File: src/rtl/i2s_rx_sampler_if.sv
// i2s_rx_sampler_if
// Bundles the I2S pins coming from the ADC together with the captured-sample
// outputs of the sampler.
//   i2s_bclk, i2s_lrck, i2s_sdata : I2S pins (asynchronous to clk)
//   audio_data[15:0]              : last captured sample of the selected channel
//   data_valid                    : one-clk strobe when audio_data was updated
//   locked                        : a full selected-channel sample was delivered
//                                   and no slot error has happened since
//   err_cnt[7:0]                  : saturating count of short slots
//   dbg_state[1:0]                : capture FSM state (0 idle, 1 shift, 2 hold)
// Modports:
//   master : the sampler (reads the pins, drives the sample outputs)
//   slave  : the ADC / consumer side
// Handshake: data_valid is a strobe with no ready. The consumer must accept
// audio_data in the single cycle data_valid is high; there is no back-pressure.
// audio_data is held unchanged between strobes.
interface i2s_rx_sampler_if;
  logic        i2s_bclk;
  logic        i2s_lrck;
  logic        i2s_sdata;
  logic [15:0] audio_data;
  logic        data_valid;
  logic        locked;
  logic [7:0]  err_cnt;
  logic [1:0]  dbg_state;

  modport master (
    input  i2s_bclk, i2s_lrck, i2s_sdata,
    output audio_data, data_valid, locked, err_cnt, dbg_state
  );

  modport slave (
    output i2s_bclk, i2s_lrck, i2s_sdata,
    input  audio_data, data_valid, locked, err_cnt, dbg_state
  );
endinterface

File: src/rtl/i2s_rx_sampler.sv
// i2s_rx_sampler
// Oversamples an I2S stream (BCLK/LRCK/SDATA) with the system clock and
// deserialises 16-bit samples of one channel. BCLK is only ever sampled, never
// used as a clock, so clk must run at least 8x the BCLK frequency.
// Parameters:
//   CHANNEL : 0 = deliver left (LRCK low), 1 = deliver right (LRCK high)
// Ports:
//   clk   : system clock
//   rst_n : asynchronous active-low reset
//   bus   : i2s_rx_sampler_if.master (pins in, sample/status out)
module i2s_rx_sampler #(
  parameter bit CHANNEL = 1'b0
) (
  input logic               clk,
  input logic               rst_n,
  i2s_rx_sampler_if.master  bus
);

  typedef enum logic [1:0] {
    IDLE  = 2'd0,
    SHIFT = 2'd1,
    HOLD  = 2'd2
  } state_t;

  // Pin synchronisers; bclk gets a third stage for edge detection.
  logic bclk_s1, bclk_s2, bclk_s3;
  logic lrck_s1, lrck_s2;
  logic sdata_s1, sdata_s2;

  state_t      state;
  logic [15:0] shreg;
  logic [4:0]  bit_cnt;
  logic        lrck_prev;
  logic        cur_ch;
  logic        word_done;
  logic [15:0] audio_data_q;
  logic        data_valid_q;
  logic        locked_q;
  logic [7:0]  err_cnt_q;

  logic bit_tick;
  logic ws_change;

  always_ff @(posedge clk or negedge rst_n) begin
    if (!rst_n) begin
      bclk_s1  <= 1'b0;
      bclk_s2  <= 1'b0;
      bclk_s3  <= 1'b0;
      lrck_s1  <= 1'b0;
      lrck_s2  <= 1'b0;
      sdata_s1 <= 1'b0;
      sdata_s2 <= 1'b0;
    end else begin
      bclk_s1  <= bus.i2s_bclk;
      bclk_s2  <= bclk_s1;
      bclk_s3  <= bclk_s2;
      lrck_s1  <= bus.i2s_lrck;
      lrck_s2  <= lrck_s1;
      sdata_s1 <= bus.i2s_sdata;
      sdata_s2 <= sdata_s1;
    end
  end

  // BCLK rising edge as seen after synchronisation.
  assign bit_tick  = bclk_s2 & ~bclk_s3;
  // The tick on which LRCK changed still carries the previous word's LSB
  // (I2S one-bit delay), so it only restarts a slot and is never shifted in.
  assign ws_change = bit_tick & (lrck_s2 != lrck_prev);

  always_ff @(posedge clk or negedge rst_n) begin
    if (!rst_n) begin
      state        <= IDLE;
      shreg        <= 16'h0000;
      bit_cnt      <= 5'd0;
      lrck_prev    <= 1'b0;
      cur_ch       <= 1'b0;
      word_done    <= 1'b0;
      audio_data_q <= 16'h0000;
      data_valid_q <= 1'b0;
      locked_q     <= 1'b0;
      err_cnt_q    <= 8'h00;
    end else begin
      data_valid_q <= 1'b0;

      // Output stage runs one clk after the 16th bit landed in shreg.
      if (word_done) begin
        audio_data_q <= shreg;
        data_valid_q <= 1'b1;
        locked_q     <= 1'b1;
        word_done    <= 1'b0;
      end

      if (bit_tick) begin
        lrck_prev <= lrck_s2;
        case (state)
          IDLE: begin
            if (ws_change) begin
              state   <= SHIFT;
              bit_cnt <= 5'd0;
              cur_ch  <= lrck_s2;
            end
          end
          SHIFT: begin
            if (ws_change) begin
              // Slot ended before 16 bits: drop it and start the new one.
              locked_q <= 1'b0;
              if (err_cnt_q != 8'hFF) begin
                err_cnt_q <= err_cnt_q + 8'd1;
              end
              bit_cnt <= 5'd0;
              cur_ch  <= lrck_s2;
            end else begin
              shreg   <= {shreg[14:0], sdata_s2};
              bit_cnt <= bit_cnt + 5'd1;
              if (bit_cnt == 5'd15) begin
                state <= HOLD;
                if (cur_ch == CHANNEL) begin
                  word_done <= 1'b1;
                end
              end
            end
          end
          HOLD: begin
            // Bits beyond the 16th belong to a wider slot and are ignored.
            if (ws_change) begin
              state   <= SHIFT;
              bit_cnt <= 5'd0;
              cur_ch  <= lrck_s2;
            end
          end
          default: begin
            state <= IDLE;
          end
        endcase
      end
    end
  end

  assign bus.audio_data = audio_data_q;
  assign bus.data_valid = data_valid_q;
  assign bus.locked     = locked_q;
  assign bus.err_cnt    = err_cnt_q;
  assign bus.dbg_state  = state;

endmodule
File: src/flat_wrapper.sv
// flat-port wrapper written by rule: the top's interface ports become plain ports
module i2s_rx_sampler_flat 
#(
  parameter bit CHANNEL = 1'b0
)
  (clk, rst_n, bus_i2s_bclk, bus_i2s_lrck, bus_i2s_sdata, bus_audio_data, bus_data_valid, bus_locked, bus_err_cnt, bus_dbg_state);
  i2s_rx_sampler_if bus_i ();
  input logic clk;
  input logic rst_n;
  input wire logic [$bits(bus_i.i2s_bclk)-1:0] bus_i2s_bclk;
  input wire logic [$bits(bus_i.i2s_lrck)-1:0] bus_i2s_lrck;
  input wire logic [$bits(bus_i.i2s_sdata)-1:0] bus_i2s_sdata;
  output wire logic [$bits(bus_i.audio_data)-1:0] bus_audio_data;
  output wire logic [$bits(bus_i.data_valid)-1:0] bus_data_valid;
  output wire logic [$bits(bus_i.locked)-1:0] bus_locked;
  output wire logic [$bits(bus_i.err_cnt)-1:0] bus_err_cnt;
  output wire logic [$bits(bus_i.dbg_state)-1:0] bus_dbg_state;
  assign bus_i.i2s_bclk = bus_i2s_bclk;
  assign bus_i.i2s_lrck = bus_i2s_lrck;
  assign bus_i.i2s_sdata = bus_i2s_sdata;
  assign bus_audio_data = bus_i.audio_data;
  assign bus_data_valid = bus_i.data_valid;
  assign bus_locked = bus_i.locked;
  assign bus_err_cnt = bus_i.err_cnt;
  assign bus_dbg_state = bus_i.dbg_state;
  i2s_rx_sampler #(.CHANNEL(CHANNEL)) u_core (.clk(clk), .rst_n(rst_n), .bus(bus_i));
endmodule
File: config.mk
export PLATFORM = ihp-sg13g2
export DESIGN_NAME = i2s_rx_sampler_flat
export DESIGN_NICKNAME = d
export VERILOG_FILES = /design/src/rtl/i2s_rx_sampler_if.sv /design/src/rtl/i2s_rx_sampler.sv /design/src/flat_wrapper.sv
export SDC_FILE = /design/constraint.sdc
export NUM_CORES = 1
export LEC_CHECK = 0
export BUFFER_PORTS_ARGS = -buffer_cell sg13g2_buf_4
export CORE_MARGIN = 22
export CORE_UTILIZATION = 51
export DETAILED_ROUTE_END_ITERATION = 10
export HOLD_SLACK_MARGIN = 0.15
export PLACE_DENSITY = 0.86
export SKIP_CTS_REPAIR_TIMING = 1
export SLEW_MARGIN = 5
export SYNTH_ARGS = -nofsm -noshare
export SYNTH_HDL_FRONTEND = slang
export SYNTH_SLANG_ARGS = --single-unit
File: constraint.sdc
create_clock -name clk -period 0.95 [get_ports clk]
set_input_delay 0 -clock clk [delete_from_list [all_inputs] [get_ports clk]]
set_output_delay 0 -clock clk [all_outputs]
set_load 0.02 [all_outputs]
# After elaboration in Yosys (flattened, before gate mapping)
# Index checks and enable logic that the tools add are counted.
# totals
regBits	59
rom_bits	0
n_memories	0
wordCells	57
out_inout_bits	28
ram_bits	0
input_bits	5
latch_bits	0
# classes
order_cmp	0
mul	0
add_sub_neg	2
n_reduce_logical	9
n_bitwise	4
eq_ne	8
mux	17
shift	0
n_div	0
# ops
op	n
$mux 1	10
$mux 5	2
$pmux 5 s2	1
$reduce_and 3->1	3
$add 8x1->8 const B	1
$ne 8x8->1 const B	1
$reduce_and 4->1	2
$mux 2	3
$add 5x1->5 const B	1
$eq 5x4->1 const B	1
$ne 2x1->1 const B	2
$pmux 2 s2	1
$reduce_or 3->1	1
$and 1x1->1	2
$eq 2x1->1 const B	1
$eq 2x2->1 const B	1
$logic_not 2->1	1
$ne 2x2->1 const B	1
$not 1->1	2
$reduce_bool 2->1	1
$reduce_or 2->1	1
$ne 1x1->1	1

# Depth between registers and ports, before layout
# Gate-level depths: netlist of run 1.
# logic_depth
ltp_word	6
ltp_mapped	6
ltp_nobuf	4

# Least setup slack after synthesis of run 1
# Ideal clock, no wire load.
# synth_timing
kind	reg2reg
start	reg u_core.state[1] (netlist: u_core.bus.dbg_state[1])
end	reg u_core.err_cnt_q[6] (netlist: u_core.bus.err_cnt[6])
setup_ns	0.122
path_buffers	0
t_required_ns	0.828
path_slack_ns	-0.103
period_less_slack_ns	1.053
path_stages_with_launch	5
t_arrival_ns	0.931
path_cell_list	dfrbpq_1 -> nand2b_2 -> nor4_2 -> and3_1 -> mux2_1
# synth_via
elab_chain_len	2
# synth_rtl
element	line_no	source
from (decl)	i2s_rx_sampler.sv:30	state_t state;
from (signal assigned)	i2s_rx_sampler.sv:72	state <= IDLE;
from (signal assigned)	i2s_rx_sampler.sv:98	state <= SHIFT;
from (signal assigned)	i2s_rx_sampler.sv:116	state <= HOLD;
$eq 2x1->1	i2s_rx_sampler.sv:95	case (state)
$reduce_and 4->1 (no line)	--	
to (signal assigned)	i2s_rx_sampler.sv:108	err_cnt_q <= err_cnt_q + 8'd1;
to (decl)	i2s_rx_sampler.sv:39	logic [7:0] err_cnt_q;
# Every way passes these cells.
# A chain may end at the register's enable or synchronous reset.

# Final worst setup path of run 1
# layout_timing
start	reg u_core.bclk_s3
end	reg u_core.err_cnt_q[1] (netlist: u_core.bus.err_cnt[1])
# layout_via
elab_chain_len	4
# layout_rtl
element	line_no	source
from (decl)	i2s_rx_sampler.sv:26	logic bclk_s1, bclk_s2, bclk_s3;
from (signal assigned)	i2s_rx_sampler.sv:56	bclk_s3 <= bclk_s2;
$not 1->1 (*)	i2s_rx_sampler.sv:65	assign bit_tick = bclk_s2 & ~bclk_s3;
$and 1x1->1 (*)	i2s_rx_sampler.sv:65	
$and 1x1->1	i2s_rx_sampler.sv:68	assign ws_change = bit_tick & (lrck_s2 != lrck_prev);
$reduce_and 4->1 (no line) (*)	--	
# Mark *: on every way between the ends. The rest lies on a longest branch, timed or not.

==> results.cfg, run 1 <==
[power]
pwr-share-seq_pct = 58.4
combPwrFrac_pct = 9.6
p_leak_nw = 218
p_int_w = 0.00552
switching_share_pct = 17.4
power.density_nw_per_um2 = 1170
ir_drop_v = 0.00799
p_sw_w = 0.00116
finalPower_w = 0.00668
p_clk_share_pct = 32.0

[sta]
fanout_violations = 1
report.final.hold_viol_count = 0
fin_crit_ns = 0.972
final-setup-viol-count = 5
min_period_over_period_pct = 102
slew_headroom_pct = 91.9
rsz0062_at_grt = true
drv_slew = 0
worst_slack_ns = -0.0218
skew_ns = 0.00341
finalSetupTns_ns = -0.0412
tightest_slew_ns = 0.203
fmaxAchievable_ghz = 1.03

[drt]
dr_wl_metal4_um = 166
vias = 1593
drtPass1Iterations = 4
drc = 0
wire_per_inst_um = 24.2
dr_wl_metal3_um = 2840
routed_wl_um = 6620
ant_nets = 0
top_layer = Metal4
drt_iter0_drc = 91
wl_metal2_um = 3620
via_per_inst = 5.81

[cells_and_area]
diodes = 0
drive_gt1_share_pct = 27.7
nNetsFinal = 266
area_delta_synth_final_pct = 30.4
final_cells = 274
final_area_um2 = 5720

[synth]
synth_area_leaders = dfrbpq_1 66%, mux2_1 15%, o21ai_1 2.9%
synth_area_per_cell_um2 = 25.5
ys_seq_area_share_pct = 65.9
synth_common_cells = 59 x dfrbpq_1, 37 x mux2_1, 14 x o21ai_1, 8 x a21oi_1
synth_area_leader_cell = dfrbpq_1
synth_top_area_share_pct = 65.9
ys.flop_type = dfrbpq_1
ys_types = 28
synth_seq_cells = 59
synth_cells = 172
synth_warnings = 1
synth_nets = 177
netlist_area_um2 = 4380
yosys.cell_count.top_type = dfrbpq_1

[placed_design]
placed_area_um2 = 4990
portBuffers = 32
hpwlAfterDp_um = 4640
dp_cells = 228
gp_congestion = 0.489
post-place-ws_ns = -0.0152

[clocking]
cts_max_level = 4
numCtsBuffers = 17
cts_buffer_depth = 2
cts_tree = done
cts_root_buffer = buf_4
cts_sinks = 59
insertion_delay_ns = 0.33
clk_pin_slew_worst_paths_ns = 0.03

[floorplan]
die_area_um2 = 18700
tap_cells = 0
initial_core_util_pct = 52.4
dieHeight_um = 137
core_area_um2 = 8360
io_pins = 33
dieWidth_um = 137
row_count = 24

[worst_setup_path]
ff2ff_path_depth = 6
crit_arrival_ns = 1.18
critical_path_required_ns = 1.16
worst-path-max-fanout = 5
crit_path_end_kind = flop
critPathLaunchType = flop
worstSetupPathType = flop to flop

[grt]
antenna_found_initial = 0
grt_pass1_wl_um = 9910
overflow = 0
grt_max_degree = 17
globalRouteTotalUtil_pct = 5.03
grt_pass1_vias = 1591

[hold_path]
hold_path_depth = 0
hp-class = flop to flop

[status]
status = finished, violations left
violations = max-fanout violations, negative setup slack

[job]
cap_violations = 0
[kinds of logic after synthesis]
group                     synth area share [%]
DFF                                       65.9
AOI/OAI and AO/OA                         6.70
muxes                                     15.8
and+or+nand+nor                           7.78
buffers and inverters                     3.15
xor gates and xnor gates                 0.662
[critical path: stages, from the launching register on]
cell and delay (ns):
dfrbpq_1 0.17, nand2b_2 0.15, buf_1 0.10, nor3_2 0.10
buf_2 0.13, and4_1 0.17, nor2_1 0.04
[stage by stage]
stage | utilization, % | hold WS [ns]
final | 68.4 | 0.191
after floorplan | - | 0.0322
after CTS | 65.6 | -0.249
after global routing | 68.4 | 0.195
after global placement | 59.7 | 0.0921
after detailed placement | 59.7 | 0.0919
[power by group through the flow]
stage	Combinational [W]	Clock [W]	Sequential, W
2_1_floorplan	0.000265	0	0.00398
3_3_place_gp	0.000575	0	0.00393
3_5_place_dp	0.000589	0	0.00394
4_1_cts	0.000592	0.00217	0.00391
5_1_grt	0.000702	0.00227	0.00393
6_report	0.000642	0.00214	0.00390
[area by class of cell]
cell class,count,area [µm²]
repair buffers,76,914
clock inverters,5,27.2
inverters,5,27.2
flip-flops and latches,59,2900
multi-input cells,102,1380
fillers,345,2650
clock buffers,27,464
[layout by cell type (no fill, tap or decap), drive strengths merged]
cell	instances
a21o	4
a21oi	8
a22oi	4
and2	1
and3	3
and4	3
buf	96
dfrbpq	59
dlygate4sd3	7
inv	10
mux2	38
nand2	4
nand2b	4
nand3	1
nand4	2
nor2	5
nor2b	3
nor3	3
nor4	1
o21ai	14
or2	1
or3	1
xnor2	1
xor2	1
[metal layers]
metal,global-route usage (%),vias up
Metal2,12.5,692
Metal3,8.15,37
Metal5,0,-
Metal1,-,864
Metal4,0,0
[path summary, 6_finish.rpt]
path	start	endpoint	slack [ns]
min in group asynchronous	rst_n	u_core.bus.audio_data[15]	0.26
max in group asynchronous	rst_n	u_core.bus.audio_data[6]	0.34
setup / recovery	u_core.bclk_s3	u_core.bus.err_cnt[1]	-0.02
setup reg to reg	u_core.bclk_s3	u_core.bus.err_cnt[1]	-0.02
hold / removal	u_core.sdata_s1	u_core.sdata_s2	0.19
hold reg to reg	u_core.sdata_s1	u_core.sdata_s2	0.19
[sequential cells by signal (all words and copies together) (netlist names), 2 cells and up]
| signal | cells |
|---|---|
| u_core.bit_cnt | 5 |
| u_core.shreg | 16 |
| u_core.bus.audio_data | 16 |
| u_core.bus.err_cnt | 8 |
| u_core.bus.dbg_state | 2 |
Power figures use the tool's default switching activity.
==> run 2, diff against run 1 <==
Settings changed: CORE_UTILIZATION 51 to 60, PLACE_DENSITY 0.86 to 0.95.
Clock period 0.95 ns to 1.15 ns, I/O delays scaled along.
==> results.cfg, run 2 (synthesized netlist as in run 1, its figures left out) <==
[status]
status = finished, violations left
violations = max-fanout violations

[cells_and_area]
diodes = 0
mostFrequentLayoutCell = dfrbpq_1
final_cells = 248
drive_gt1_share_pct = 24.2
fin_util_pct = 77.0
area_delta_synth_final_pct = 24.2
nNetsFinal = 250
final_cell_mix = 59 x dfrbpq_1, 37 x mux2_1, 35 x buf_4

[clocking]
cts_sinks = 59
insertion_delay_ns = 0.33
cts_tree = done
cts_buffer_depth = 2
cts_max_level = 4
cts_root_buffer = buf_4
clk_pin_slew_worst_paths_ns = 0.03
numCtsBuffers = 17

[sta]
final-setup-viol-count = 0
report.final.hold_viol_count = 0
drv_slew = 0
fin_crit_ns = 1.04
fanout_violations = 1
skew_ns = 0.00266
finalSetupTns_ns = 0
tightest_slew_ns = 0.215
fmaxAchievable_ghz = 0.960
rsz0062_at_grt = false
slew_headroom_pct = 91.4
worst_slack_ns = 0.108
min_period_over_period_pct = 90.6

[drt]
vias = 1508
drc = 0
dr_wl_metal4_um = 91
ant_nets = 0
drtPass1Iterations = 4
wl_metal2_um = 3890
via_per_inst = 6.08
dr_wl_metal3_um = 2530
wire_per_inst_um = 26.3
drt_iter0_drc = 62
routed_wl_um = 6510

[power]
p_sw_w = 0.000902
p_int_w = 0.00441
pwr-share-seq_pct = 61.2
ir_drop_v = 0.00497
p_clk_share_pct = 30.6
power.density_nw_per_um2 = 975
combPwrFrac_pct = 8.2
finalPower_w = 0.00531
p_leak_nw = 153
switching_share_pct = 17.0

[placed_design]
hpwlAfterDp_um = 4840
gp_congestion = 0.484
portBuffers = 32
post-place-ws_ns = 0.138
dp_cells = 219

[floorplan]
dieHeight_um = 129
tap_cells = 0
io_pins = 33
initial_core_util_pct = 62.0
row_count = 22
die_area_um2 = 16800
core_area_um2 = 7070
dieWidth_um = 129

[worst_setup_path]
cp-startpoint = u_core.bclk_s3
worstSetupPathType = flop to flop
ff2ff_path_depth = 5
regToRegEndpoint = u_core.bit_cnt[2]
crit_arrival_ns = 1.23
crit_path_end_kind = flop
r2r_slack_ns = 0.11
worst_r2r_startpoint = u_core.bclk_s3
critPathLaunchType = flop
worst-path-max-fanout = 8
critical_path_required_ns = 1.34

[grt]
grt_pass1_wl_um = 10400
antenna_found_initial = 0
grt_pass1_vias = 1570
grt_max_degree = 17
globalRouteTotalUtil_pct = 5.99
overflow = 0

[hold_path]
hold_path_depth = 0
hp-class = flop to flop
min_from = u_core.sdata_s1
hold_end = u_core.sdata_s2

[job]
cap_violations = 0
## run 2: power groups by stage
stage          Sequential, W  Combinational (W)  Clock (W)
6_report             0.00325           0.000436    0.00163
5_1_grt              0.00327           0.000472    0.00173
4_1_cts              0.00325           0.000427    0.00165
3_5_place_dp         0.00327           0.000425          0
3_3_place_gp         0.00326           0.000409          0
2_1_floorplan        0.00328           0.000218          0
## run 2: layout make-up
cell class	instances	area [µm²]
fill	244	1620
clock inverter	5	27.2
timing repair buffer	60	751
inverter	5	27.2
multi-input combinational	102	1360
sequential	59	2890
clock buffer	17	392
## run 2: routing by layer
| layer | GRT usage [%] | share of wire [%] |
|---|---|---|
| Metal5 | 0 | 0 |
| Metal4 | 0 | 1.4 |
| Metal3 | 8.18 | 39 |
| Metal2 | 16.9 | 60 |
## run 2: critical path: stages (launching register included)
cell      delay [ns]
dfrbpq_1        0.16
nand2b_2        0.15
buf_1           0.16
nor3_1          0.21
a22oi_1         0.10
o21ai_1         0.11
## run 2: per-stage QoR
| step | instance area (µm²) | hold slack [ns] |
|---|---|---|
| floorplan | 4380 | 0.0322 |
| global placement | 4910 | 0.0918 |
| detailed placement | 4910 | 0.0925 |
| CTS | 5330 | -0.254 |
| global route | 5440 | 0.194 |
| finish | 5440 | 0.192 |
## run 2: worst max-delay path by stage
stage                                  to  cells past startpoint
finish                  u_core.bit_cnt[2]                      5
global route            u_core.bit_cnt[2]                      5
CTS                       u_core.shreg[1]                      4
detailed placement        u_core.shreg[1]                      4
global placement    u_core.bus.err_cnt[6]                      4
floorplan           u_core.bus.err_cnt[6]                      4
==> run 3, diff against run 2 <==
Settings changed: CTS_CLUSTER_DIAMETER set to 50, GPL_TIMING_DRIVEN set to 0.
==> results.cfg, run 3 (synthesized netlist as in run 1, its figures left out) <==
[status]
status = finished, violations left
violations = max-fanout violations

[floorplan]
tap_cells = 0
dieHeight_um = 129
dieWidth_um = 129
initial_core_util_pct = 62.0
io_pins = 33
core_area_um2 = 7070
die_area_um2 = 16800
row_count = 22

[clocking]
cts_buffer_depth = 2
insertion_delay_ns = 0.33
numCtsBuffers = 17
cts_sinks = 59
clk_pin_slew_worst_paths_ns = 0.03
cts_max_level = 4
cts_tree = done
cts_root_buffer = buf_4

[grt]
globalRouteTotalUtil_pct = 6.15
grt_max_degree = 17
grt_pass1_vias = 1634
overflow = 0
grt_pass1_wl_um = 10800
antenna_found_initial = 0

[placed_design]
placed_area_um2 = 4960
portBuffers = 32
gp_congestion = 0.482
hpwlAfterDp_um = 4980

[worst_setup_path]
worstSetupPathType = flop to flop
critPathLaunchType = flop
critical_path_required_ns = 1.36
worst-path-max-fanout = 8
crit_path_end_kind = flop
ff2ff_path_depth = 7
crit_arrival_ns = 1.33

[cells_and_area]
final_area_um2 = 5620
drive_gt1_share_pct = 26.8
mostFrequentLayoutCell = dfrbpq_1
diodes = 0
area_delta_synth_final_pct = 28.2
nNetsFinal = 259
final_cell_mix = 56 x dfrbpq_1, 37 x mux2_1, 35 x buf_4

[drt]
drt_iter0_drc = 140
via_per_inst = 6.23
routed_wl_um = 7050
wire_per_inst_um = 27.4
wl_metal2_um = 3970
dr_wl_metal4_um = 169
drc = 0
ant_nets = 0
dr_wl_metal3_um = 2900
vias = 1601
drtPass1Iterations = 4

[hold_path]
hp-class = flop to flop
hold_path_depth = 0

[sta]
fanout_violations = 1
slew_headroom_pct = 90.6
min_period_over_period_pct = 97.1
fin_crit_ns = 1.12
final-setup-viol-count = 0
report.final.hold_viol_count = 0
tightest_slew_ns = 0.237
skew_ns = 0.0101
fmaxAchievable_ghz = 0.895
drv_slew = 0

[job]
cap_violations = 0

[power]
p_leak_nw = 145
finalPower_w = 0.00533
ir_drop_v = 0.00577
power.density_nw_per_um2 = 948
==> run 3: changes by cell type in the layout (fill, tap and decap cells not counted), sizes merged <==
cell,delta
buf,+9
==> run 3: per-layer routing <==
layer	vias to the layer above	GRT usage (%)	part of all wire, %
Metal3	47	8.80	41
Metal2	725	16.8	56
Metal1	829	-	-
Metal4	0	0	2.4
Metal5	-	0	0
==> run 3: critical path: stages, from the launching register on <==
cell	delay, ns
dfrbpq_1	0.16
nand2b_2	0.11
buf_8	0.09
buf_4	0.09
or3_2	0.21
buf_8	0.09
buf_4	0.10
mux2_1	0.14
==> run 3: layout make-up <==
class                      instances  area (µm²)
buffer                             5        87.1
clock buffer                      17         392
clock inverter                     5        27.2
fill                             232        1440
inverter                           5        27.2
multi-input combinational        102        1370
sequential                        59        2900
timing repair buffer              64         824
==> run 3: report_power, final <==
group / internal (W) / total [W] / switching [W]
Combinational: 0.000259 / 0.000445 / 0.000186
Clock: 0.00106 / 0.00162 / 0.000567
Sequential: 0.00310 / 0.00326 / 0.000155
Total: 0.00442 / 0.00533 / 0.000909
==> run 3: worst paths after layout <==
path	startpoint	endpoint	slack (ns)
max in group asynchronous	rst_n	u_core.bus.locked	0.12
min reg2reg	u_core.sdata_s1	u_core.sdata_s2	0.19
max reg2reg	u_core.bclk_s3	u_core.shreg[9]	0.03
min	u_core.sdata_s1	u_core.sdata_s2	0.19
max	u_core.bclk_s3	u_core.shreg[9]	0.03
min in group asynchronous	rst_n	u_core.lrck_s2	0.35
==> run 3: metrics by stage <==
step / setup TNS, ns / util, % / hold slack [ns] / cells / worst slack (ns)
2_1_floorplan: 0 / - / 0.0322 / 172 / 0.0968
3_3_place_gp: 0 / 68.6 / 0.0920 / 204 / 0.0512
3_5_place_dp: -3.00 / 70.3 / 0.0923 / 220 / -0.212
4_1_cts: -3.26 / 76.2 / -0.252 / 242 / -0.220
5_1_grt: -0.00896 / 79.6 / 0.194 / 257 / -0.00451
6_report: 0 / 79.6 / 0.193 / 257 / 0.0328
